This design was run with modified .lib files in place of the original ASAP7 PDK's. Gate delays, capacitances and power were changed (see the excerpt below), so these are not the results of the original ASAP7. The PDK's .lef, .gds and wire RC files are unchanged.

===== config.mk =====
export PLATFORM = asap7
export DESIGN_NAME = sram_arb
export DESIGN_NICKNAME = d
export VERILOG_FILES = /design/src/rtl/sram_arb_pkg.sv /design/src/rtl/sram_arb.sv
export SDC_FILE = /design/constraint.sdc
export NUM_CORES = 1
export LEC_CHECK = 0
export BUFFER_PORTS_ARGS = -buffer_cell BUFx2_ASAP7_75t_R
export CAP_MARGIN = 20
export CORE_MARGIN = 3
export CORE_UTILIZATION = 35
export CORNER = TC
export DETAILED_ROUTE_END_ITERATION = 7
export GPL_ROUTABILITY_DRIVEN = 0
export SLEW_MARGIN = 30
export SYNTH_ARGS = -nofsm -noshare
export SYNTH_HDL_FRONTEND = slang
export SYNTH_SLANG_ARGS = --single-unit
export TC_NLDM_LIB_FILES = /design/modified/asap7sc7p5t_AO_RVT_TT_nldm_211120.lib /design/modified/asap7sc7p5t_INVBUF_RVT_TT_nldm_220122.lib /design/modified/asap7sc7p5t_OA_RVT_TT_nldm_211120.lib /design/modified/asap7sc7p5t_SIMPLE_RVT_TT_nldm_211120.lib /design/modified/asap7sc7p5t_SEQ_RVT_TT_nldm_220123.lib

===== constraint.sdc =====
# times in ps, capacitances in fF
create_clock -name clk -period 369 [get_ports clk]
set_clock_uncertainty 15 [all_clocks]
set_input_delay 55.35 -clock clk [delete_from_list [all_inputs] [get_ports clk]]
set_output_delay 55.35 -clock clk [all_outputs]
set_load 1 [all_outputs]

===== src/rtl/sram_arb_pkg.sv =====
// Shared types and helpers for the two-port SRAM arbiter.
package sram_arb_pkg;

   typedef enum logic [1:0] {
      IDLE,
      SETUP,
      STROBE,
      ACK
   } state_t;

   localparam logic PORT_A = 1'b0;
   localparam logic PORT_B = 1'b1;

   // Pick a port among live requests; a tie goes to the port not served last.
   function automatic logic pick_port(input logic req_a, input logic req_b, input logic last);
      if (req_a && req_b) begin
         return ~last;
      end else if (req_a) begin
         return PORT_A;
      end else begin
         return PORT_B;
      end
   endfunction

endpackage


===== src/rtl/sram_arb.sv =====
// Two-port arbiter and strobe sequencer for a 256Kx16 asynchronous SRAM
// used as 512 KB of byte-wide memory. Every output is a register.
module sram_arb
   import sram_arb_pkg::*;
#(
   parameter int WAIT = 1
) (
   input  logic        clk,
   input  logic        reset_n,
   input  logic        a_req,
   input  logic        a_we,
   input  logic [18:0] a_addr,
   input  logic [7:0]  a_di,
   output logic [7:0]  a_do,
   output logic        a_ack,
   input  logic        b_req,
   input  logic        b_we,
   input  logic [18:0] b_addr,
   input  logic [7:0]  b_di,
   output logic [7:0]  b_do,
   output logic        b_ack,
   output logic [17:0] sram_a,
   input  logic [15:0] sram_dq_i,
   output logic [15:0] sram_dq_o,
   output logic        sram_dq_oe,
   output logic        sram_ce_n,
   output logic        sram_oe_n,
   output logic        sram_we_n,
   output logic        sram_ub_n,
   output logic        sram_lb_n
);

   localparam logic [2:0] WAIT_CNT = 3'(WAIT);

   state_t      state;
   logic        grant;
   logic        last_grant;
   logic        lat_we;
   logic        lat_lane;
   logic [2:0]  wait_cnt;
   logic        mask_valid;
   logic        mask_port;

   logic        a_live;
   logic        b_live;
   logic        next_grant;
   logic        sel_we;
   logic [18:0] sel_addr;
   logic [7:0]  sel_di;
   logic [7:0]  lane_byte;

   // The port served in the previous transaction is ignored for one IDLE cycle.
   assign a_live = a_req && !(mask_valid && (mask_port == PORT_A));
   assign b_live = b_req && !(mask_valid && (mask_port == PORT_B));

   // Steer the winning port's request fields toward the latch point.
   always_comb begin
      next_grant = pick_port(a_live, b_live, last_grant);
      sel_we     = (next_grant == PORT_A) ? a_we   : b_we;
      sel_addr   = (next_grant == PORT_A) ? a_addr : b_addr;
      sel_di     = (next_grant == PORT_A) ? a_di   : b_di;
      lane_byte  = lat_lane ? sram_dq_i[15:8] : sram_dq_i[7:0];
   end

   // Sequencer: IDLE grants and latches, SETUP opens the chip, STROBE holds
   // OE_N or WE_N low for WAIT cycles, ACK closes the chip and pulses ack.
   always_ff @(posedge clk or negedge reset_n) begin
      if (!reset_n) begin
         state      <= IDLE;
         grant      <= PORT_A;
         last_grant <= PORT_B;
         lat_we     <= 1'b0;
         lat_lane   <= 1'b0;
         wait_cnt   <= 3'd0;
         mask_valid <= 1'b0;
         mask_port  <= PORT_A;
         a_do       <= 8'h00;
         a_ack      <= 1'b0;
         b_do       <= 8'h00;
         b_ack      <= 1'b0;
         sram_a     <= 18'h00000;
         sram_dq_o  <= 16'h0000;
         sram_dq_oe <= 1'b0;
         sram_ce_n  <= 1'b1;
         sram_oe_n  <= 1'b1;
         sram_we_n  <= 1'b1;
         sram_ub_n  <= 1'b1;
         sram_lb_n  <= 1'b1;
      end else begin
         a_ack <= 1'b0;
         b_ack <= 1'b0;
         case (state)
            IDLE: begin
               mask_valid <= 1'b0;
               if (a_live || b_live) begin
                  grant      <= next_grant;
                  lat_we     <= sel_we;
                  lat_lane   <= sel_addr[0];
                  sram_a     <= sel_addr[18:1];
                  sram_dq_o  <= {sel_di, sel_di};
                  sram_dq_oe <= sel_we;
                  sram_ce_n  <= 1'b0;
                  sram_ub_n  <= ~sel_addr[0];
                  sram_lb_n  <= sel_addr[0];
                  state      <= SETUP;
               end
            end
            SETUP: begin
               if (lat_we) begin
                  sram_we_n <= 1'b0;
               end else begin
                  sram_oe_n <= 1'b0;
               end
               wait_cnt <= 3'd1;
               state    <= STROBE;
            end
            STROBE: begin
               if (wait_cnt == WAIT_CNT) begin
                  sram_oe_n  <= 1'b1;
                  sram_we_n  <= 1'b1;
                  sram_ce_n  <= 1'b1;
                  sram_ub_n  <= 1'b1;
                  sram_lb_n  <= 1'b1;
                  sram_dq_oe <= 1'b0;
                  if (grant == PORT_A) begin
                     a_ack <= 1'b1;
                     if (!lat_we) begin
                        a_do <= lane_byte;
                     end
                  end else begin
                     b_ack <= 1'b1;
                     if (!lat_we) begin
                        b_do <= lane_byte;
                     end
                  end
                  last_grant <= grant;
                  state      <= ACK;
               end else begin
                  wait_cnt <= wait_cnt + 3'd1;
               end
            end
            ACK: begin
               mask_valid <= 1'b1;
               mask_port  <= grant;
               wait_cnt   <= 3'd0;
               state      <= IDLE;
            end
            default: begin
               state <= IDLE;
            end
         endcase
      end
   end

endmodule


===== asap7_excerpts/config.mk =====
# Excerpt of asap7/config.mk
# A value set with ?= is a default, which the design's own settings replace.
export DONT_USE_CELLS          = *x1p*_ASAP7* *xp*_ASAP7*
export DONT_USE_CELLS          += SDF* ICG*
export PLACE_DENSITY ?= 0.60
export MIN_ROUTING_LAYER       ?= M2
export MIN_CLK_ROUTING_LAYER   ?= M4
export MAX_ROUTING_LAYER       ?= M7

===== asap7_excerpts/tech.lef =====
# Excerpt of asap7/lef/asap7_tech_1x_201209.lef
LAYER M1
  TYPE ROUTING ;
  DIRECTION VERTICAL ;
  PITCH 0.036 ;
  WIDTH 0.018 ;
END M1
LAYER M2
  TYPE ROUTING ;
  DIRECTION HORIZONTAL ;
  WIDTH 0.018 ;
  PITCH 0.045 0.036 ;
END M2
LAYER M3
  TYPE ROUTING ;
  DIRECTION VERTICAL ;
  PITCH 0.036 ;
  WIDTH 0.018 ;
END M3
LAYER M4
  TYPE ROUTING ;
  DIRECTION HORIZONTAL ;
  PITCH 0.048 ;
  WIDTH 0.024 ;
END M4
LAYER M5
  TYPE ROUTING ;
  DIRECTION VERTICAL ;
  PITCH 0.048 ;
  WIDTH 0.024 ;
END M5
LAYER M6
  TYPE ROUTING ;
  DIRECTION HORIZONTAL ;
  PITCH 0.064 ;
  WIDTH 0.032 ;
END M6
LAYER M7
  TYPE ROUTING ;
  DIRECTION VERTICAL ;
  PITCH 0.064 ;
  WIDTH 0.032 ;
  TYPE ROUTING ;
  DIRECTION VERTICAL ;
END M7
# Excerpt of asap7/lef/asap7sc7p5t_28_R_1x_220121a.lef
SITE asap7sc7p5t
  CLASS CORE ;
  SIZE 0.054 BY 0.270 ;
END asap7sc7p5t

===== asap7_excerpts/setRC.tcl =====
# Excerpt of asap7/setRC.tcl
# Resistance in kohm and capacitance in fF, per um of wire. Final timing uses extracted values instead.
set_layer_rc -layer M2 -resistance 4.62311E-02 -capacitance 1.84542E-01
set_layer_rc -layer M3 -resistance 3.63251E-02 -capacitance 1.53955E-01
set_layer_rc -layer M4 -resistance 2.03083E-02 -capacitance 1.89434E-01
set_layer_rc -layer M5 -resistance 1.93005E-02 -capacitance 1.71593E-01
set_layer_rc -layer M6 -resistance 1.18619E-02 -capacitance 1.76146E-01
set_layer_rc -layer M7 -resistance 1.25311E-02 -capacitance 1.47030E-01
set_wire_rc -signal -resistance 3.23151E-02 -capacitance 1.73323E-01
set_wire_rc -clock -resistance 5.13971E-02 -capacitance 1.44549E-01

===== asap7_excerpts/modified/cells.lib =====
/* modified .lib: these are not the original PDK's values */
/* Excerpt of the modified library that the flow read. Cells: for some kinds of gate, the type with
   the most total area after synthesis of the first run. It also covers part of the worst setup path
   after layout of the first run. Some of that path's arcs have their delay table, with only the
   index points near the path's slews and loads. Where several tables fit an arc's edges, the
   slowest sets its delay; tables that set no delay on this path are left out. Further tables are
   examples, with their first few index points only. Units and nominal conditions, the same in each
   file, are given once. Other cells, attributes and tables are omitted. */
/* /design/modified/asap7sc7p5t_AO_RVT_TT_nldm_211120.lib (modified) */
library (asap7sc7p5t_AO_RVT_TT_nldm_211120) {
  delay_model : table_lookup;
  capacitive_load_unit (1,ff);
  leakage_power_unit : "1pW";
  time_unit : "1ps";
  voltage_unit : "1V";
  nom_voltage : 0.7;
  lu_table_template (delay_template_7x7_x1) {
    variable_1 : input_net_transition;
    variable_2 : total_output_net_capacitance;
  }
  power_lut_template (power_template_7x7_x1) {
    variable_1 : input_transition_time;
    variable_2 : total_output_net_capacitance;
  }
  cell (AOI21x1_ASAP7_75t_R) {
    area : 0.11664;
    leakage_power () {
      value : 85.0625;
    }
    pin (Y) {
      direction : output;
      function : "(!A1 * !B) + (!A2 * !B)";
      timing () {
        related_pin : "A1";
        timing_sense : negative_unate;
        timing_type : combinational;
        cell_rise (delay_template_7x7_x1) {
          index_1 ("5, 10");
          index_2 ("0.36, 0.72, 1.44");
          values ( \
            "6.66143, 7.9072, 10.3009", \
            "7.67823, 8.91219, 11.3202" \
          );
        }
      }
      internal_power () {
        related_pin : "B";
        when : "(!A1 * !A2)";
        rise_power (power_template_7x7_x1) {
          index_1 ("5, 10, 20");
          index_2 ("0.36, 0.72");
          values ( \
            "0.263803, 0.267908", \
            "0.257828, 0.262934", \
            "0.257556, 0.257493" \
          );
        }
      }
    }
    pin (A1) {
      direction : input;
      capacitance : 1.09027;
      rise_capacitance : 1.07685;
      fall_capacitance : 1.09027;
    }
    pin (A2) {
      direction : input;
      capacitance : 0.944023;
      rise_capacitance : 0.944023;
      fall_capacitance : 0.943216;
    }
    pin (B) {
      direction : input;
      capacitance : 1.11168;
      rise_capacitance : 1.11168;
      fall_capacitance : 1.10975;
    }
  }
}
/* /design/modified/asap7sc7p5t_INVBUF_RVT_TT_nldm_220122.lib (modified) */
library (asap7sc7p5t_INVBUF_RVT_TT_nldm_211120) {
  lu_table_template (delay_template_7x7_x1) {
    variable_1 : input_net_transition;
    variable_2 : total_output_net_capacitance;
  }
  power_lut_template (power_template_7x7_x1) {
    variable_1 : input_transition_time;
    variable_2 : total_output_net_capacitance;
  }
  cell (BUFx2_ASAP7_75t_R) {
    area : 0.0729;
    leakage_power () {
      value : 100.955;
    }
    pin (Y) {
      direction : output;
      function : "A";
      timing () {
        related_pin : "A";
        timing_sense : positive_unate;
        timing_type : combinational;
        cell_rise (delay_template_7x7_x1) {
          index_1 ("5, 10, 20");
          index_2 ("1.44, 2.88, 5.76");
          values ( \
            "18.1674, 21.7244, 28.134", \
            "20.0745, 23.5567, 30.0838", \
            "23.5402, 27.0459, 33.4272" \
          );
        }
      }
    }
    pin (A) {
      direction : input;
      capacitance : 0.635792;
      rise_capacitance : 0.635792;
      fall_capacitance : 0.635734;
    }
  }
  cell (INVx1_ASAP7_75t_R) {
    area : 0.04374;
    leakage_power () {
      value : 23.0215;
    }
    pin (Y) {
      direction : output;
      function : "!A";
      internal_power () {
        related_pin : "A";
        rise_power (power_template_7x7_x1) {
          index_1 ("5, 10");
          index_2 ("0.72, 1.44, 2.88");
          values ( \
            "0.181148, 0.185888, 0.18909", \
            "0.173193, 0.177665, 0.179034" \
          );
        }
      }
    }
    pin (A) {
      direction : input;
      capacitance : 0.77491;
      rise_capacitance : 0.77491;
      fall_capacitance : 0.774559;
    }
  }
  cell (INVx4_ASAP7_75t_R) {
    area : 0.08748;
    pin (Y) {
      direction : output;
      function : "!A";
      timing () {
        related_pin : "A";
        timing_sense : negative_unate;
        timing_type : combinational;
        cell_fall (delay_template_7x7_x1) {
          index_1 ("40, 80, 160");
          index_2 ("2.88, 5.76");
          values ( \
            "13.4489, 18.4493", \
            "17.5077, 24.429", \
            "22.6002, 32.0723" \
          );
        }
      }
    }
    pin (A) {
      direction : input;
      capacitance : 2.92056;
      rise_capacitance : 2.92013;
      fall_capacitance : 2.92056;
    }
  }
}
/* /design/modified/asap7sc7p5t_OA_RVT_TT_nldm_211120.lib (modified) */
library (asap7sc7p5t_OA_RVT_TT_nldm_211120) {
  lu_table_template (delay_template_7x7_x1) {
    variable_1 : input_net_transition;
    variable_2 : total_output_net_capacitance;
  }
  cell (OA211x2_ASAP7_75t_R) {
    area : 0.11664;
    leakage_power () {
      value : 126.757;
    }
    pin (Y) {
      direction : output;
      function : "(A1 * B * C) + (A2 * B * C)";
    }
    pin (A1) {
      direction : input;
      capacitance : 0.600353;
      rise_capacitance : 0.594241;
      fall_capacitance : 0.600353;
    }
    pin (A2) {
      direction : input;
      capacitance : 0.635797;
      rise_capacitance : 0.635481;
      fall_capacitance : 0.635797;
    }
    pin (B) {
      direction : input;
      capacitance : 0.484389;
      rise_capacitance : 0.484389;
      fall_capacitance : 0.476685;
    }
    pin (C) {
      direction : input;
      capacitance : 0.497478;
      rise_capacitance : 0.497478;
      fall_capacitance : 0.486903;
    }
  }
  cell (OA21x2_ASAP7_75t_R) {
    area : 0.10206;
    pin (Y) {
      direction : output;
      function : "(A1 * B) + (A2 * B)";
      timing () {
        related_pin : "B";
        timing_sense : positive_unate;
        timing_type : combinational;
        when : "(A1 * !A2)";
        cell_rise (delay_template_7x7_x1) {
          index_1 ("10, 20, 40");
          index_2 ("1.44, 2.88");
          values ( \
            "24.3202, 28.2168", \
            "26.7463, 30.6367", \
            "31.0529, 34.9905" \
          );
        }
      }
    }
    pin (A1) {
      direction : input;
      capacitance : 0.682261;
      rise_capacitance : 0.672988;
      fall_capacitance : 0.682261;
    }
    pin (A2) {
      direction : input;
      capacitance : 0.719416;
      rise_capacitance : 0.718227;
      fall_capacitance : 0.719416;
    }
    pin (B) {
      direction : input;
      capacitance : 0.704364;
      rise_capacitance : 0.704364;
      fall_capacitance : 0.695087;
    }
  }
}
/* /design/modified/asap7sc7p5t_SIMPLE_RVT_TT_nldm_211120.lib (modified) */
library (asap7sc7p5t_SIMPLE_RVT_TT_nldm_211120) {
  lu_table_template (delay_template_7x7_x1) {
    variable_1 : input_net_transition;
    variable_2 : total_output_net_capacitance;
  }
  cell (AND2x2_ASAP7_75t_R) {
    area : 0.08748;
    leakage_power () {
      value : 103.352;
    }
    pin (Y) {
      direction : output;
      function : "(A * B)";
      timing () {
        related_pin : "A";
        timing_sense : positive_unate;
        timing_type : combinational;
        cell_rise (delay_template_7x7_x1) {
          index_1 ("5, 10, 20");
          index_2 ("1.44, 2.88");
          values ( \
            "19.8178, 23.4722", \
            "21.0531, 24.6965", \
            "23.4076, 27.0447" \
          );
        }
      }
    }
    pin (A) {
      direction : input;
      capacitance : 0.570325;
      rise_capacitance : 0.570325;
      fall_capacitance : 0.554722;
    }
    pin (B) {
      direction : input;
      capacitance : 0.62106;
      rise_capacitance : 0.620709;
      fall_capacitance : 0.62106;
    }
  }
  cell (MAJx2_ASAP7_75t_R) {
    area : 0.13122;
    leakage_power () {
      value : 117.985;
    }
    pin (Y) {
      direction : output;
      function : "(A * B) + (A * C) + (B * C)";
      timing () {
        related_pin : "A";
        timing_sense : positive_unate;
        timing_type : combinational;
        cell_rise (delay_template_7x7_x1) {
          index_1 ("5, 10");
          index_2 ("1.44, 2.88, 5.76");
          values ( \
            "24.4233, 28.7571, 36.1156", \
            "26.0858, 30.411, 37.7692" \
          );
        }
      }
    }
    pin (A) {
      direction : input;
      capacitance : 0.603594;
      rise_capacitance : 0.603227;
      fall_capacitance : 0.603594;
    }
    pin (B) {
      direction : input;
      capacitance : 1.13899;
      rise_capacitance : 1.12996;
      fall_capacitance : 1.13899;
    }
    pin (C) {
      direction : input;
      capacitance : 0.9686;
      rise_capacitance : 0.9686;
      fall_capacitance : 0.96776;
    }
  }
  cell (NAND2x1_ASAP7_75t_R) {
    area : 0.08748;
    leakage_power () {
      value : 63.8648;
    }
    pin (Y) {
      direction : output;
      function : "(!A) + (!B)";
      timing () {
        related_pin : "B";
        timing_sense : negative_unate;
        timing_type : combinational;
        cell_rise (delay_template_7x7_x1) {
          index_1 ("40, 80, 160");
          index_2 ("0.72, 1.44");
          values ( \
            "21.6866, 27.465", \
            "29.4663, 37.4497", \
            "40.8654, 51.5955" \
          );
        }
      }
    }
    pin (A) {
      direction : input;
      capacitance : 0.92087;
      rise_capacitance : 0.92087;
      fall_capacitance : 0.887193;
    }
    pin (B) {
      direction : input;
      capacitance : 0.921008;
      rise_capacitance : 0.919624;
      fall_capacitance : 0.921008;
    }
  }
  cell (NOR2x1_ASAP7_75t_R) {
    area : 0.08748;
    leakage_power () {
      value : 42.6727;
    }
    pin (Y) {
      direction : output;
      function : "(!A * !B)";
      timing () {
        related_pin : "A";
        timing_sense : negative_unate;
        timing_type : combinational;
        cell_rise (delay_template_7x7_x1) {
          index_1 ("5, 10, 20");
          index_2 ("0.72, 1.44");
          values ( \
            "12.8197, 16.695", \
            "14.8966, 18.8025", \
            "18.1941, 22.5404" \
          );
        }
      }
    }
    pin (A) {
      direction : input;
      capacitance : 1.16158;
      rise_capacitance : 1.11794;
      fall_capacitance : 1.16158;
    }
    pin (B) {
      direction : input;
      capacitance : 1.17993;
      rise_capacitance : 1.17993;
      fall_capacitance : 1.17706;
    }
  }
  cell (OR3x1_ASAP7_75t_R) {
    area : 0.08748;
    leakage_power () {
      value : 73.102;
    }
    pin (Y) {
      direction : output;
      function : "(A) + (B) + (C)";
      timing () {
        related_pin : "C";
        timing_sense : positive_unate;
        timing_type : combinational;
        cell_fall (delay_template_7x7_x1) {
          index_1 ("10, 20, 40");
          index_2 ("5.76, 11.52, 23.04");
          values ( \
            "47.9058, 66.6583, 103.367", \
            "49.9564, 68.7088, 105.409", \
            "53.617, 72.4082, 109.089" \
          );
        }
      }
    }
    pin (A) {
      direction : input;
      capacitance : 0.591509;
      rise_capacitance : 0.591509;
      fall_capacitance : 0.589412;
    }
    pin (B) {
      direction : input;
      capacitance : 0.553062;
      rise_capacitance : 0.541743;
      fall_capacitance : 0.553062;
    }
    pin (C) {
      direction : input;
      capacitance : 0.553348;
      rise_capacitance : 0.540973;
      fall_capacitance : 0.553348;
    }
  }
  cell (OR5x1_ASAP7_75t_R) {
    area : 0.11664;
    pin (Y) {
      direction : output;
      function : "(A) + (B) + (C) + (D) + (E)";
      timing () {
        related_pin : "D";
        timing_sense : positive_unate;
        timing_type : combinational;
        cell_fall (delay_template_7x7_x1) {
          index_1 ("20, 40, 80");
          index_2 ("0.72, 1.44");
          values ( \
            "46.8899, 51.3251", \
            "50.3682, 54.8164", \
            "55.7174, 60.281" \
          );
        }
      }
    }
    pin (A) {
      direction : input;
      capacitance : 0.516661;
      rise_capacitance : 0.516661;
      fall_capacitance : 0.515297;
    }
    pin (B) {
      direction : input;
      capacitance : 0.469667;
      rise_capacitance : 0.458156;
      fall_capacitance : 0.469667;
    }
    pin (C) {
      direction : input;
      capacitance : 0.468006;
      rise_capacitance : 0.456165;
      fall_capacitance : 0.468006;
    }
    pin (D) {
      direction : input;
      capacitance : 0.468636;
      rise_capacitance : 0.457041;
      fall_capacitance : 0.468636;
    }
    pin (E) {
      direction : input;
      capacitance : 0.505944;
      rise_capacitance : 0.493509;
      fall_capacitance : 0.505944;
    }
  }
  cell (TIEHIx1_ASAP7_75t_R) {
    area : 0.04374;
    leakage_power () {
      value : 0.622551;
    }
    pin (H) {
      direction : output;
      function : "1";
    }
  }
  cell (XOR2x2_ASAP7_75t_R) {
    area : 0.16038;
    leakage_power () {
      value : 138.791;
    }
    pin (Y) {
      direction : output;
      function : "(A * !B) + (!A * B)";
      timing () {
        related_pin : "A";
        timing_sense : positive_unate;
        timing_type : combinational;
        when : "!B";
        cell_rise (delay_template_7x7_x1) {
          index_1 ("5, 10, 20");
          index_2 ("1.44, 2.88");
          values ( \
            "32.0283, 37.4601", \
            "33.7055, 39.1337", \
            "36.8155, 42.2183" \
          );
        }
      }
    }
    pin (A) {
      direction : input;
      capacitance : 1.12342;
      rise_capacitance : 1.02376;
      fall_capacitance : 1.12342;
    }
    pin (B) {
      direction : input;
      capacitance : 1.18588;
      rise_capacitance : 1.18588;
      fall_capacitance : 1.17649;
    }
  }
}
/* /design/modified/asap7sc7p5t_SEQ_RVT_TT_nldm_220123.lib (modified) */
library (asap7sc7p5t_SEQ_RVT_TT_nldm_220123) {
  lu_table_template (delay_template_7x7) {
    variable_1 : input_net_transition;
    variable_2 : total_output_net_capacitance;
  }
  power_lut_template (passive_power_template_7x1) {
    variable_1 : input_transition_time;
  }
  cell (DFFASRHQNx1_ASAP7_75t_R) {
    area : 0.37908;
    leakage_power () {
      value : 147.163;
    }
    pin (QN) {
      direction : output;
      function : "IQN";
      timing () {
        related_pin : "CLK";
        timing_sense : non_unate;
        timing_type : rising_edge;
        cell_rise (delay_template_7x7) {
          index_1 ("20, 40");
          index_2 ("5.76, 11.52");
          values ( \
            "84.197, 108.496", \
            "89.7751, 114.05" \
          );
        }
      }
    }
    pin (CLK) {
      direction : input;
      capacitance : 0.50456;
      rise_capacitance : 0.50456;
      fall_capacitance : 0.502595;
      internal_power () {
        when : "(!D * !RESETN * !SETN * !QN)";
        rise_power (passive_power_template_7x1) {
          index_1 ("5, 10");
          values ( \
            "0.277695, 0.274672" \
          );
        }
      }
    }
    pin (D) {
      direction : input;
      capacitance : 0.61223;
      rise_capacitance : 0.61223;
      fall_capacitance : 0.609043;
    }
    pin (RESETN) {
      direction : input;
      capacitance : 0.806371;
      rise_capacitance : 0.806371;
      fall_capacitance : 0.803683;
    }
    pin (SETN) {
      direction : input;
      capacitance : 1.1766;
      rise_capacitance : 1.17419;
      fall_capacitance : 1.1766;
    }
    ff (IQN,IQNN) {
      clear : "!SETN";
      clocked_on : "CLK";
      next_state : "!D";
      preset : "!RESETN";
    }
  }
}

(results with the modified .lib)
# Yosys cells after proc, flatten, opt, wreduce, memory -nomap -nowiden
# Index checks and enable logic that the tools add are counted.
# W data, S select, Z words.
[classes] eq_ne=9 muxes=32 add_sub_neg=1 bitwise=5 reduce_logical=22
[ops] cell="$mux W19" count=1
[ops] cell="$mux W1" count=17
[ops] cell="$mux W8" count=2
[ops] cell="$pmux W1 S2" count=7
[ops] cell="$ne A2 B2 Y1 const B" count=5
[ops] cell="$pmux W3 S3" count=1
[ops] cell="$reduce_and A3 Y1" count=3
[ops] cell="$pmux W2 S4" count=1
[ops] cell="$reduce_and A2 Y1" count=4
[ops] cell="$reduce_and A4 Y1" count=2
[ops] cell="$reduce_bool A2 Y1" count=3
[ops] cell="$logic_and A1 B1 Y1" count=5
[ops] cell="$not A1 Y1" count=5
[ops] cell="$eq A2 B2 Y1 const B" count=2
[ops] cell="$mux W2" count=2
[ops] cell="$add A3 B1 Y3 const B" count=1
[ops] cell="$eq A3 B1 Y1 const B" count=1
[ops] cell="$mux W3" count=1
[ops] cell="$reduce_bool A3 Y1" count=1
[ops] cell="$eq A2 B1 Y1 const B" count=1
[ops] cell="$logic_not A1 Y1" count=2
[ops] cell="$logic_not A2 Y1" count=1
[ops] cell="$logic_or A1 B1 Y1" count=1
[totals] output_inout_bits=58 register_bits=69 elab_cells=89

# Logic depth before layout (Yosys ltp)
# Gate-level depths: netlist of the first run.
[depth] depth_word=10 depth_mapped=9 mapped_depth_nobuf=5

# Worst setup path after synthesis of the first run
# Ideal clock, no wire load.
[synth_path] path_type="register to register" start="register mask_valid" end="register sram_a[15]" stages_incl_launch_ff=8 t_required_ps=330.8 period_less_slack_ps=324.7 setup_slack_ps=44.3 path_buffers=2 arrival_ps=286.5 setup_time_ps=23.2 path_cell_list="DFFASRHQNx1 > NAND3x1 > OA211x2 > BUFx2 > BUFx2 > NAND2x1 > OA211x2 > AOI21x1"
[synth_between] elab_chain_len=6 word_cells_on_any_way=12 cone_classes="3 x mux; 9 x reduce/logical"
[synth_rtl] item="start: declaration" line_no="sram_arb.sv:41" source="logic mask_valid;"
[synth_rtl] item="start signal: assignment" line_no="sram_arb.sv:75" source="mask_valid <= 1'b0;"
[synth_rtl] item="start signal: assignment" line_no="sram_arb.sv:94" source="mask_valid <= 1'b0;"
[synth_rtl] item="start signal: assignment" line_no="sram_arb.sv:143" source="mask_valid <= 1'b1;"
[synth_rtl] item="$logic_and A1 B1 Y1 (on tied branches)" line_no="sram_arb.sv:53, sram_arb.sv:54"
[synth_rtl] item="$logic_not A1 Y1 (on tied branches)" line_no="sram_arb.sv:53, sram_arb.sv:54"
[synth_rtl] item="$logic_and A1 B1 Y1 (on tied branches)" line_no="sram_arb.sv:53, sram_arb.sv:54"
[synth_rtl] item="$mux W1 or $logic_and A1 B1 Y1 (tied branches)" line_no="sram_arb_pkg.sv:18, sram_arb_pkg.sv:16"
[synth_rtl] item="$mux W1" line_no="sram_arb_pkg.sv:16" source="if (req_a && req_b) begin"
[synth_rtl] item="$mux W19" line_no="sram_arb.sv:60" source="sel_addr = (next_grant == PORT_A) ? a_addr : b_addr;"
[synth_rtl] item="end signal: assignment" line_no="sram_arb.sv:99" source="sram_a <= sel_addr[18:1];"
[synth_rtl] item="end: declaration" line_no="sram_arb.sv:22" source="output logic [17:0] sram_a,"
# Several ways; a longest one is shown, not always the timed one.
# A chain may end at the register's enable or synchronous reset.

# Worst setup path in the final report of the first run
[layout_path] start="register state[0]" end="register b_do[1]"
[layout_between] elab_chain_len=2
[layout_rtl] item="start: declaration" line_no="sram_arb.sv:35" source="state_t state;"
[layout_rtl] item="start signal: assignment" line_no="sram_arb.sv:69" source="state <= IDLE;"
[layout_rtl] item="start signal: assignment" line_no="sram_arb.sv:105" source="state <= SETUP;"
[layout_rtl] item="start signal: assignment" line_no="sram_arb.sv:115" source="state <= STROBE;"
[layout_rtl] item="$eq A2 B2 Y1" line_no="sram_arb.sv:92" source="case (state)"
[layout_rtl] item="$reduce_and A4 Y1 (no source line)"
[layout_rtl] item="end signal: assignment" line_no="sram_arb.sv:133" source="b_do <= lane_byte;"
[layout_rtl] item="end: declaration" line_no="sram_arb.sv:20" source="output logic [7:0] b_do,"
# Every way passes these cells.

# Cells and area after synthesis of the first run, for the excerpt's cell types
[synth_cells_by_type] cell_type="DFFASRHQNx1" count=61 area_um2=23.124
[synth_cells_by_type] cell_type="AOI21x1" count=33 area_um2=3.849
[synth_cells_by_type] cell_type="INVx1" count=84 area_um2=3.674
[synth_cells_by_type] cell_type="NAND2x1" count=38 area_um2=3.324
[synth_cells_by_type] cell_type="OA211x2" count=28 area_um2=3.266
[synth_cells_by_type] cell_type="OA21x2" count=22 area_um2=2.245
[synth_cells_by_type] cell_type="BUFx2" count=23 area_um2=1.677
[synth_cells_by_type] cell_type="AND2x2" count=11 area_um2=0.962
[synth_cells_by_type] cell_type="NOR2x1" count=9 area_um2=0.787
[synth_cells_by_type] cell_type="OR3x1" count=3 area_um2=0.262
[synth_cells_by_type] cell_type="XOR2x2" count=1 area_um2=0.160
[synth_cells_by_type] cell_type="MAJx2" count=1 area_um2=0.131
[synth_cells_by_type] cell_type="OR5x1" count=1 area_um2=0.117
[synth_cells_by_type] cell_type="INVx4" count=1 area_um2=0.087
[synth_cells_by_type] cell_type="TIEHIx1" count=1 area_um2=0.044
[synth_cells_by_type] cell_type="types not in the excerpt (10)" count=36 area_um2=3.791
[synth_cells_by_type] cell_type="all cells" count=353 area_um2=47.502

# Worst setup path after layout of the first run, arc by arc
# Loads are pin plus wire capacitance. Wire resistance can move a delay away from a plain table lookup.
[layout_launch] path_type="register to register" launch_clk_at_ps=66.9
[layout_arcs] cell_type="DFFASRHQNx1" pins="CLK to QN" edge_in_out="rise to rise" wire_delay_in_ps=0.0 in_slew_ps=22.5 output_load_fF=9.19 arc_delay_ps=98.8
[layout_arcs] cell_type="INVx4" pins="A to Y" edge_in_out="rise to fall" wire_delay_in_ps=0.8 in_slew_ps=96.0 output_load_fF=1.97 arc_delay_ps=16.1
[layout_arcs] cell_type="OR5x1" pins="D to Y" edge_in_out="fall to fall" wire_delay_in_ps=0.1 in_slew_ps=20.2 output_load_fF=1.42 arc_delay_ps=51.2
[layout_arcs] cell_type="OR3x1" pins="C to Y" edge_in_out="fall to fall" wire_delay_in_ps=0.1 in_slew_ps=21.7 output_load_fF=14.90 arc_delay_ps=78.8
[layout_arcs] cell_type="NAND2x1" pins="B to Y" edge_in_out="fall to rise" wire_delay_in_ps=1.3 in_slew_ps=110.1 output_load_fF=0.94 arc_delay_ps=36.5
[layout_arcs] cell_type="OA21x2" pins="B to Y" edge_in_out="rise to rise" wire_delay_in_ps=0.1 in_slew_ps=39.1 output_load_fF=0.72 arc_delay_ps=28.9
[layout_path_end] arrival_ps=379.6 t_required_ps=402.9 setup_slack_ps=23.3

(results with the modified .lib)
==> impl_results.md, run 1 <==
- FILL cells: 728
- IO Port Bufs: 133
- DIE WIDTH: 17.6 um
- Most frequent cells in the layout: BUFx2 (135), INVx1 (84), DFFASRHQNx1 (61), TIEHIx1 (61), NAND2x1 (38)
- CTS max path bufs: 2
- Max-slew headroom: 48.7%
- Worst Path Class, Setup: reg -> reg
- Total gr overflow: 0
- DR WL/cell: 2.05 um
- Placed cell areas: 61.0 um^2
- Reg2reg setup slack: 23 ps
- WHS Path Cells: 4
- Ports: between 100 and 150
- Core area: 132 um^2
- Clk slew on worst S/H paths: 23 ps
- Pwr dens: 21000 mW/mm^2
- Die Height: 17.6 um
- Diode count: 0
- M2 wire length: roughly 400 um
- Clock Tree Root: BUFx4
- 1st-pass router iterations: 2
- Final setup fails: 0
- Setup ws final: 23.3 ps
- Largest net degree at the start of global routing: 30
- Hold_buf cts: 1
- CTS Sinks: 61
- Post-route minimum period: 346 ps
- Total wire length: 1.29 mm
- Worst setup SP type: register
- Pins Over Slew Limit: 0
- Post-layout util: between 40% and 50%
- Nets: 618
- Measured slew at the worst slew-check pin: approximately 160 ps
- Clock latency on the worst-skew pair: 67 ps
- Commonest non-fill, non-tap cell in the layout: BUFx2
- Setup TNS: 0 ps
- GRT Overall Usage: under 10%
- Final hold vios: 0
- Post-route cell area: ~63 um^2
- Starting DRT DRC Count: 86
- Residual DRC: 0
- Final period utilization: 93.7%
- Via density: 5.65
- Nature of the critical path endpoint: register
- Synth Warn #: 1
- Htree depth: 3
- Seq/Total Area, Yosys: 48.7%
- FP Rows: 42
- Worst Min Path Start: b_di[7]
- WL M3: 480 um
- Peak supply drop: 5.12 mV
- Die area: 311 um^2
- Cells after DPL: 614
- M4 wire length: 277 um
- R2R depth: 5
- Outcome: finished, final reports clean
- Reg2reg end: b_do[1]$_DFFE_PN0P_
- Post-cts resize count: 0
- Vias: between 3000 and 4000
- Critical R2R Launch: state[0]$_DFFE_PN0P_
- Setup slack at placement: 23.6 ps
- Reported max-cap violation count: 0
- Post-route ant nets: 0
- HPWL Detailed: 1.10 mm
- WP data required: 403 ps
- CTS tree: built
- Initial Util: a little over a third
- Mapped Area: 47.5 um^2
- Area grow syn2layout: 31.9%
- Crit Path Max Fanout: 16
- Post-Synthesis Mean Instance Area: 0.135 um^2
- Post-synth cell types: 25
- Cells after synthesis: 353
- Setup Buffers After CTS: 0
- Share of layout cells above drive strength 1: between 40% and 50%
- Min-Delay Path Class: in -> reg
- Worst Hold End: sram_dq_o[7]$_DFFE_PN0P_
- Unrepaired setup endpoints after global routing: no
- Critical path arrival: 380 ps
- CTS Buf Count: 9
- Vias in the first global route: 3535
- Yosys reg bits: 61
- Fin cells: between 600 and 700
- First-pass GRT wire length: 1.93 mm
- Fmax: 2890 MHz
- Lkg Pwr: 0.0274 uW
## power breakdown
group,internal (uW),switching [uW]
Combinational,402,277
Sequential,352,82.8
Clock,124,76.1
Total,878,436
## critical path, stage by stage, from the launching register on
cell         delay, ps
DFFASRHQNx1         99
INVx4               16
OR5x1               51
OR3x1               79
NAND2x1             36
OA21x2              29
## layout make-up
cell class / count / area (um^2) / share of cell area, %
flip-flops and latches: 61 / 23.1 / 36.9
repair buffers: 146 / 10.9 / 17.5
well taps: 84 / 2.45 / 3.91
clock buffers: 12 / 1.34 / 2.14
tie cells: 61 / 2.67 / 4.26
clock inverters: 4 / 0.262 / 0.419
multi-input cells: 178 / 18.1 / 28.9
inverters: 85 / 3.76 / 6.00
## layer usage
layer / part of all wire (%) / vias up / GRT usage (%)
M7: 0 / - / 0
M6: 0 / 0 / 0
M5: 11 / 0 / 3.55
M4: 21 / 75 / 5.49
M3: 37 / 222 / 7.84
M2: 31 / 1851 / 8.92
M1: - / 1414 / -
## cells in the mapped netlist
cell type,instances,area [um^2]
AND2x2,11,0.962
OA21x2,22,2.25
AND3x1,6,0.525
OR5x1,1,0.117
NAND3x1,1,0.160
DFFASRHQNx1,61,23.1
INVx1,84,3.67
NOR3x1,2,0.321
XOR2x2,1,0.160
BUFx6f,3,0.437
OA211x2,28,3.27
OR3x1,3,0.262
OAI21x1,2,0.233
NAND2x1,38,3.32
AND4x1,1,0.102
BUFx12f,1,0.262
MAJx2,1,0.131
AOI21x1,33,3.85
TIEHIx1,1,0.0437
BUFx2,23,1.68
OR2x2,1,0.0875
AO21x1,18,1.57
BUFx3,1,0.0875
INVx4,1,0.0875
NOR2x1,9,0.787
## through the flow
step / hold WS [ps] / total power, uW
after global routing: 5.92 / 1370
after detailed placement: 41.2 / 1130
after floorplan: 13.7 / 916
after global placement: 41.3 / 1130
after CTS: 9.52 / 1330
final: 11.6 / 1310
## state kept, by name, summed over array words and instances (netlist names), 2 cells and up
name	flops
a_do	8
state	2
b_do	8
wait_cnt	3
sram_dq_o	8
sram_a	18
## how the worst max path moves through the flow
stage	slack (ps)	to	from
3_5_place_dp	24	b_do[1]$_DFFE_PN0P_	state[0]$_DFFE_PN0P_
6_report	23	b_do[1]$_DFFE_PN0P_	state[0]$_DFFE_PN0P_
3_3_place_gp	32	b_do[5]$_DFFE_PN0P_	state[0]$_DFFE_PN0P_
2_1_floorplan	44	sram_a[15]$_DFFE_PN0P_	mask_valid$_DFFE_PN0P_
4_1_cts	21	b_do[1]$_DFFE_PN0P_	state[0]$_DFFE_PN0P_
5_1_grt	10	b_do[1]$_DFFE_PN0P_	state[0]$_DFFE_PN0P_
## logic make-up (layout without fill, tap and decap cells)
group,count (synthesis),in the layout,synth area share [%]
buf+inv,113,247,13.1
simple gates,73,73,14.0
fa+ha+maj,1,1,0.276
xor+xnor,1,1,0.338
compound gates,103,103,23.5
flops,61,61,48.7
other cells,1,61,0.0921
Note: power is estimated with default switching activity, not from simulation.
==> run 2, diff against run 1 <==
--- a/config.mk
+++ b/config.mk
@@ -7,11 +7,14 @@
 export LEC_CHECK = 0
 export BUFFER_PORTS_ARGS = -buffer_cell BUFx2_ASAP7_75t_R
 export CAP_MARGIN = 20
+export CELL_PAD_IN_SITES_DETAIL_PLACEMENT = 1
+export CELL_PAD_IN_SITES_GLOBAL_PLACEMENT = 2
 export CORE_MARGIN = 3
-export CORE_UTILIZATION = 35
+export CORE_UTILIZATION = 32
 export CORNER = TC
 export DETAILED_ROUTE_END_ITERATION = 7
 export GPL_ROUTABILITY_DRIVEN = 0
+export PLACE_DENSITY_LB_ADDON = 0.1
 export SLEW_MARGIN = 30
 export SYNTH_ARGS = -nofsm -noshare
 export SYNTH_HDL_FRONTEND = slang
(results with the modified .lib)
==> impl_results.md, run 2 (synthesis results as in run 1) <==
- Outcome: finished, final reports clean (unchanged)
- GRT Overall Usage: 5.22% (was 5.10%)
- Clock Tree Root: BUFx4 (unchanged)
- Diode count: 0 (unchanged)
- Min-Delay Path Class: in -> async (was in -> reg)
- Switching power: 441 uW (was 436 uW)
- Clk slew on worst S/H paths: 22 ps (was 23 ps)
- Final hold vios: 0 (unchanged)
- Max-slew headroom: 57.7% (was 48.7%)
- Clock power share: 18.2% (was 15.2%)
- Buffer and inverter count on the worst path: 1 (unchanged)
- IO Port Bufs: 133 (unchanged)
- Total wire length: 1.40 mm (was 1.29 mm)
- Clock latency on the worst-skew pair: 68 ps (was 67 ps)
- Reg2reg setup slack: 39 ps (was 23 ps)
- Worst setup SP type: register (unchanged)
- Post-route cell area: 63.5 um^2 (was 62.7 um^2)
- Core area: 144 um^2 (was 132 um^2)
- FILL cells: 1002 (was 728)
- Peak supply drop: 3.52 mV (was 5.12 mV)
- Post-layout util: 44.0% (was 47.6%)
- Flop pwr share: 31.6% (was 33.1%)
- Final setup fails: 0 (unchanged)
- Htree depth: 3 (unchanged)
- Slowest stage delay, CP: 78 ps (was 99 ps)
- Post-route minimum period: 330 ps (was 346 ps)
- HPWL Detailed: 1.16 mm (was 1.10 mm)
- Reg2reg end: b_do[0]$_DFFE_PN0P_ (was b_do[1]$_DFFE_PN0P_)
- Nature of the critical path endpoint: register (unchanged)
- Share of layout cells above drive strength 1: 42.1% (was 41.5%)
- R2R depth: 5 (unchanged)
- Setup TNS: 0 ps (unchanged)
- Unrepaired setup endpoints after global routing: no (unchanged)
- Measured slew at the worst slew-check pin: 135 ps (was 164 ps)
- Final period utilization: 89.4% (was 93.7%)
- Lkg Pwr: 0.0283 uW (was 0.0274 uW)
- Tot Pwr: 1370 uW (was 1310 uW)
- 1st-pass router iterations: 4 (was 2)
- First-pass GRT wire length: 2.08 mm (was 1.93 mm)
- Placed cell areas: 61.2 um^2 (was 61.0 um^2)
- CTS max path bufs: 2 (unchanged)
- CTS Sinks: 61 (unchanged)
- Initial Util: 32.9% (was 36.1%)
- Pwr dens: 21600 mW/mm^2 (was 21000 mW/mm^2)
- Largest register FFs: 18 (unchanged)
- Critical R2R Launch: wait_cnt[2]$_DFFE_PN0P_ (was state[0]$_DFFE_PN0P_)
- Residual DRC: 0 (unchanged)
- Comb pwr share: 50.3% (was 51.7%)
- Starting DRT DRC Count: 43 (was 86)
- Sw Share: 32.2% (was 33.2%)
- Int Pwr: 929 uW (was 878 uW)
- Fmax: 3030 MHz (was 2890 MHz)
- Reported max-cap violation count: 0 (unchanged)
- Commonest non-fill, non-tap cell in the layout: BUFx2 (unchanged)
- Nets: 622 (was 618)
- CTS tree: built (unchanged)
- Critical path, cell by cell: INVx1 -> OR5x1 -> OR3x1 -> NAND2x1 -> OA21x2 (was INVx4 -> OR5x1 -> OR3x1 -> NAND2x1 -> OA21x2)
- WP data required: 405 ps (was 403 ps)
- Total gr overflow: 0 (unchanged)
- Via density: 5.64 (was 5.65)
- Critical path arrival: 366 ps (was 380 ps)
- Vias: 3603 (was 3562)
- Cells after DPL: 620 (was 614)
- Largest net degree at the start of global routing: 28 (was 30)
- Die area: 331 um^2 (was 311 um^2)
- Most frequent cells in the layout: BUFx2 (135), INVx1 (84), DFFASRHQNx1 (61), TIEHIx1 (61), NAND2x1 (38) (unchanged)
- Vias in the first global route: 3720 (was 3535)
- Crit Path Max Fanout: 15 (was 16)
- Crit-path leading delay family: simple AND/OR/NAND/NOR gates (unchanged)
- Die Height: 18.2 um (was 17.6 um)
- Worst path slowest cell: DFFASRHQNx1 (unchanged)
- DR WL/cell: 2.19 um (was 2.05 um)
- Top reg by flops: sram_a (unchanged)
- Worst Path Class, Setup: reg -> reg (unchanged)
- Area grow syn2layout: 33.6% (was 31.9%)
- CTS Buf Count: 9 (unchanged)
- DIE WIDTH: 18.2 um (was 17.6 um)
- FP Rows: 44 (was 42)
- Ports: 134 (unchanged)
- Fin cells: 639 (was 631)
- Pins Over Slew Limit: 0 (unchanged)
- Post-route ant nets: 0 (unchanged)
-- run 2: layout make-up --
cell class / instances / area, um^2 / share of cell area, %
Timing Repair Buffer: 150 / 11.2 / 17.7
Inverter: 85 / 3.76 / 5.93
Clock inverter: 2 / 0.131 / 0.207
Tap cell: 88 / 2.57 / 4.04
Multi-Input combinational cell: 178 / 18.2 / 28.6
Sequential cell: 61 / 23.1 / 36.4
Clock buffer: 14 / 1.84 / 2.89
Tie cell: 61 / 2.67 / 4.20
-- run 2: layer usage --
| layer | track usage (%) | up-vias | part of all wire, % | wire, um |
|---|---|---|---|---|
| M4 | 5.08 | 79 | 18 | 253 |
| M2 | 9.08 | 1900 | 33 | 462 |
| M3 | 8.25 | 202 | 38 | 531 |
| M1 | - | 1422 | - | - |
| M7 | 0 | - | 0 | 0 |
| M5 | 3.93 | 0 | 11 | 150 |
| M6 | 0 | 0 | 0 | 0 |
-- run 2: how the worst max path moves through the flow --
stage / startpoint / slack [ps] / end / cells after the start
floorplan: mask_valid$_DFFE_PN0P_ / 44 / sram_a[15]$_DFFE_PN0P_ / 7
global placement: state[1]$_DFFE_PN0P_ / 12 / a_do[5]$_DFFE_PN0P_ / 5
detailed placement: state[1]$_DFFE_PN0P_ / 0.8 / a_do[0]$_DFFE_PN0P_ / 5
CTS: state[1]$_DFFE_PN0P_ / 10 / a_do[0]$_DFFE_PN0P_ / 5
global route: wait_cnt[2]$_DFFE_PN0P_ / 27 / b_do[5]$_DFFE_PN0P_ / 5
finish: wait_cnt[2]$_DFFE_PN0P_ / 39 / b_do[0]$_DFFE_PN0P_ / 5
-- run 2: repair_timing --
action                     4_1_cts  5_1_grt
setup buffers                    0        2
hold endpoints to repair        16        0
gates resized for setup          1        0
setup endpoints to repair        8        7
hold buffers                     1        0
gates cloned                     0        0
-- run 2: metrics by stage --
step | worst slack, ps | hold WS (ps)
3_5_place_dp | 0.793 | 41.5
4_1_cts | 10.3 | 2.35
5_1_grt | 27.2 | 0.314
2_1_floorplan | 44.3 | 13.7
3_3_place_gp | 11.8 | 41.2
6_report | 39.2 | 2.49
-- run 2: power by group through the flow --
| stage | registers (uW) | logic [uW] | clock network [uW] |
|---|---|---|---|
| floorplan | 424 | 492 | 0 |
| global placement | 441 | 687 | 0 |
| detailed placement | 442 | 692 | 0 |
| CTS | 437 | 694 | 253 |
| global route | 440 | 732 | 260 |
| finish | 432 | 689 | 249 |
==> run 3, diff against run 2 <==
--- a/config.mk
+++ b/config.mk
@@ -5,6 +5,7 @@
 export SDC_FILE = /design/constraint.sdc
 export NUM_CORES = 1
 export LEC_CHECK = 0
+export ABC_AREA = 1
 export BUFFER_PORTS_ARGS = -buffer_cell BUFx2_ASAP7_75t_R
 export CAP_MARGIN = 20
 export CELL_PAD_IN_SITES_DETAIL_PLACEMENT = 1
@@ -14,6 +15,7 @@
 export CORNER = TC
 export DETAILED_ROUTE_END_ITERATION = 7
 export GPL_ROUTABILITY_DRIVEN = 0
+export MAX_ROUTING_LAYER = M5
 export PLACE_DENSITY_LB_ADDON = 0.1
 export SLEW_MARGIN = 30
 export SYNTH_ARGS = -nofsm -noshare
(results with the modified .lib)
==> impl_results.md, run 3 <==
- Outcome: finished, final reports clean (unchanged)
- Vias: 3900 (was 3603)
- Int Pwr: 871 uW (was 929 uW)
- Total wire length: 1.48 mm (was 1.40 mm)
- Min Hold Slack: 3.35 ps (was 2.49 ps)
- Min-Delay Path Class: in -> reg (was in -> async)
- Most frequent cells in the layout: BUFx2 (174), INVx1 (90), AOI21x1 (76) (was BUFx2 (135), INVx1 (84), DFFASRHQNx1 (61), TIEHIx1 (61), NAND2x1 (38))
- Nature of the critical path endpoint: register (unchanged)
- Post-route ant nets: 0 (unchanged)
- Critical path, cell by cell: INVx1 -> AND2x2 -> AND3x1 -> AOI21x1 -> AOI21x1 (was INVx1 -> OR5x1 -> OR3x1 -> NAND2x1 -> OA21x2)
- Top cells by count, synth: INVx1 (90), AOI21x1 (76), DFFASRHQNx1 (61), AND2x2 (38), AOI22x1 (26) (was INVx1 (84), DFFASRHQNx1 (61), NAND2x1 (38), AOI21x1 (33), OA211x2 (28))
- CTS max path bufs: 2 (unchanged)
- Yosys reg bits: 61 (unchanged)
- Measured slew at the worst slew-check pin: 172 ps (was 135 ps)
- CTS Buf Count: 9 (unchanged)
- First-pass GRT wire length: 2.23 mm (was 2.08 mm)
- Pins Over Slew Limit: 0 (unchanged)
- Starting DRT DRC Count: 38 (was 43)
- Commonest non-fill, non-tap cell in the layout: BUFx2 (unchanged)
- Worst path slowest cell: DFFASRHQNx1 (unchanged)
- Ports: 134 (unchanged)
- Peak supply drop: 3.46 mV (was 3.52 mV)
- Unrepaired setup endpoints after global routing: no (unchanged)
- Largest family of logic cells by synthesized area: compound AO/OA/AOI/OAI gates (unchanged)
- Most used cell, CP: AOI21x1
- Clock Tree Root: BUFx4 (unchanged)
- Area contributors post-synth: DFFASRHQNx1 (46%), AOI21x1 (18%), INVx1 (7.9%) (was DFFASRHQNx1 (49%), AOI21x1 (8.1%), INVx1 (7.7%))
- Seq/Total Area, Yosys: 46.3% (was 48.7%)
- Sw Share: 36.9% (was 32.2%)
- GRT Overall Usage: 6.88% (was 5.22%)
- Vias in the first global route: 3931 (was 3720)
- Diode count: 0 (unchanged)
- FILL cells: 1059 (was 1002)
- WP data required: 405 ps (about the same)
- Critical path arrival: 336 ps (was 366 ps)
- Count leader, synth: INVx1 (unchanged)
- Largest net degree at the start of global routing: 34 (was 28)
- Total gr overflow: 0 (unchanged)
- Top cell type's share of synthesized area: 46.3% (was 48.7%)
- Largest register FFs: 18 (unchanged)
- Post-route minimum period: 300 ps (was 330 ps)
- Simple-Gate Fraction of Synth Area: 10.3% (was 14.0%)
- FP Rows: 45 (was 44)
- Post-synth cell types: 22 (was 25)
- Final hold vios: 0 (unchanged)
- Htree depth: 3 (unchanged)
- Comb pwr share: 53.4% (was 50.3%)
- Die area: 342 um^2 (was 331 um^2)
- Initial Util: 33.0% (was 32.9%)
- Pwr dens: 20400 mW/mm^2 (was 21600 mW/mm^2)
- Ys flop type: DFFASRHQNx1 (unchanged)
- DIE WIDTH: 18.5 um (was 18.2 um)
- Flop pwr share: 30.5% (was 31.6%)
- IO Port Bufs: 133 (unchanged)
- Residual DRC: 0 (unchanged)
- Synth Warn #: 1 (unchanged)
- Reported max-cap violation count: 0 (unchanged)
- Final period utilization: 81.3% (was 89.4%)
- Fmax: 3330 MHz (was 3030 MHz)
- Top reg by flops: sram_a (unchanged)
- Lkg Pwr: 0.0291 uW (was 0.0283 uW)
- Switching power: 510 uW (was 441 uW)
- Synth area leader: DFFASRHQNx1 (unchanged)
- Post-cts resize count: 0 (was 1)
- Clock latency on the worst-skew pair: 69 ps (was 68 ps)
- Setup ws final: 69.1 ps (was 39.2 ps)
- Nets: 664 (was 622)
- Crit Path Max Fanout: 10 (was 15)
- 1st-pass router iterations: 4 (unchanged)
- CTS tree: built (unchanged)
- Slowest stage delay, CP: 90 ps (was 78 ps)
- Setup TNS: 0 ps (unchanged)
- WL M3: 657 um (was 531 um)
- CTS Sinks: 61 (unchanged)
- Area grow syn2layout: 35.7% (was 33.6%)
- M4 wire length: 137 um (was 253 um)
- Footprint of the multi-input gates: 19.8 um^2 (was 18.2 um^2)
- Max-slew headroom: 46.2% (was 57.7%)
- Die Height: 18.5 um (was 18.2 um)
- Worst Path Class, Setup: reg -> reg (unchanged)
- Clk slew on worst S/H paths: 25 ps (was 22 ps)
- Share of layout cells above drive strength 1: 41.3% (was 42.1%)
- Via density: 5.71 (was 5.64)
- M2 wire length: 544 um (was 462 um)
- Core area: 152 um^2 (was 144 um^2)
- Final setup fails: 0 (unchanged)
- Register area: 23.1 um^2 (unchanged)
- Share of flip-flops with an asynchronous set or reset: 100% (unchanged)
- Mapped Area: 50.0 um^2 (was 47.5 um^2)
- Post-synthesis compound-gate area fraction: 29.3% (was 23.5%)
- Cells after synthesis: 361 (was 353)
- Post-synthesis xor/xnor area fraction: 0% (was 0.338%)
- Post-Synthesis Mean Instance Area: 0.138 um^2 (was 0.135 um^2)
- Clock power share: 16.1% (was 18.2%)
- DR WL/cell: 2.16 um (was 2.19 um)
- Setup slack at placement: 67.7 ps (was 0.793 ps)
- HPWL Detailed: 1.20 mm (was 1.16 mm)
- Adder-Cell Fraction of Synth Area: 0% (was 0.276%)
- Worst setup SP type: register (unchanged)
run 3: cell types whose count changed after synthesis, sizes merged, moves of 2 or more:
| cell | before | now |
|---|---|---|
| OA211 | 28 | 0 |
| AOI22 | 0 | 26 |
| AND2 | 11 | 38 |
| NAND2 | 38 | 5 |
| AO21 | 18 | 12 |
| AOI21 | 33 | 76 |
| NOR2 | 9 | 7 |
| OA21 | 22 | 3 |
| INV | 85 | 91 |
| NOR3 | 2 | 0 |
| OR3 | 3 | 1 |
run 3: power by group through the flow:
| stage | Combinational (uW) | Sequential (uW) | Clock [uW] |
|---|---|---|---|
| after floorplan | 575 | 415 | 0 |
| after global placement | 734 | 429 | 0 |
| after detailed placement | 741 | 429 | 0 |
| after CTS | 753 | 423 | 226 |
| after global routing | 784 | 429 | 233 |
| final | 737 | 422 | 222 |
run 3: worst paths after layout:
path	cells after the start	end	from	slack [ps]
worst min register to register	1	sram_dq_o[9]$_DFFE_PN0P_	sram_dq_o[9]$_DFFE_PN0P_	40
min in group asynchronous	2	b_do[4]$_DFFE_PN0P_	reset_n	17
max in group asynchronous	3	sram_a[3]$_DFFE_PN0P_	reset_n	209
worst min-delay path	4	sram_ub_n$_DFFE_PN1P_	a_addr[0]	3
worst max register to register	5	a_do[1]$_DFFE_PN0P_	state[1]$_DFFE_PN0P_	69
worst max-delay path	5	a_do[1]$_DFFE_PN0P_	state[1]$_DFFE_PN0P_	69
run 3: routing by layer:
layer / global-route usage (%) / share of wire, % / vias to the layer above
M1: - / - / 1517
M2: 10.1 / 37 / 2109
M3: 9.82 / 44 / 182
M4: 2.82 / 9.3 / 92
M5: 3.30 / 9.4 / 0
M6: - / 0 / 0
M7: - / 0 / -
run 3: worst max-delay path, delay by kind of cell (launching register included):
family          cells  cell delay, ps
flops               1              90
buf+inv             1              30
simple gates        2             111
compound gates      2              31
run 3: cells by family (layout without fill, tap and decap cells):
kind of cell,after synthesis,in the layout
other,1,61
and+or+nand+nor,58,58
AOI/OAI and AO/OA,121,121
buffers and inverters,120,292
DFF,61,61
run 3: repair_timing:
action | CTS | global route
setup buffers | 0 | 0
hold endpoints to repair | 49 | 7
hold buffers | 36 | 5
run 3: metrics by stage:
step	cell area (um^2)	util [%]	instances	power, uW
final	67.8	44.8	683	1380
after global routing	67.8	44.8	683	1450
after CTS	67.5	44.5	678	1400
after detailed placement	63.1	41.6	626	1170
after global placement	63.1	41.6	626	1160
after floorplan	52.6	-	421	990
run 3: area by class of cell:
cell class | count | area share [%]
clock buffer | 11 | 2.08
clock inverter | 5 | 0.516
inverter | 91 | 5.93
multi-input combinational | 179 | 29.2
sequential | 61 | 34.1
tap | 90 | 3.87
tie | 61 | 3.93
timing repair buffer | 185 | 20.4
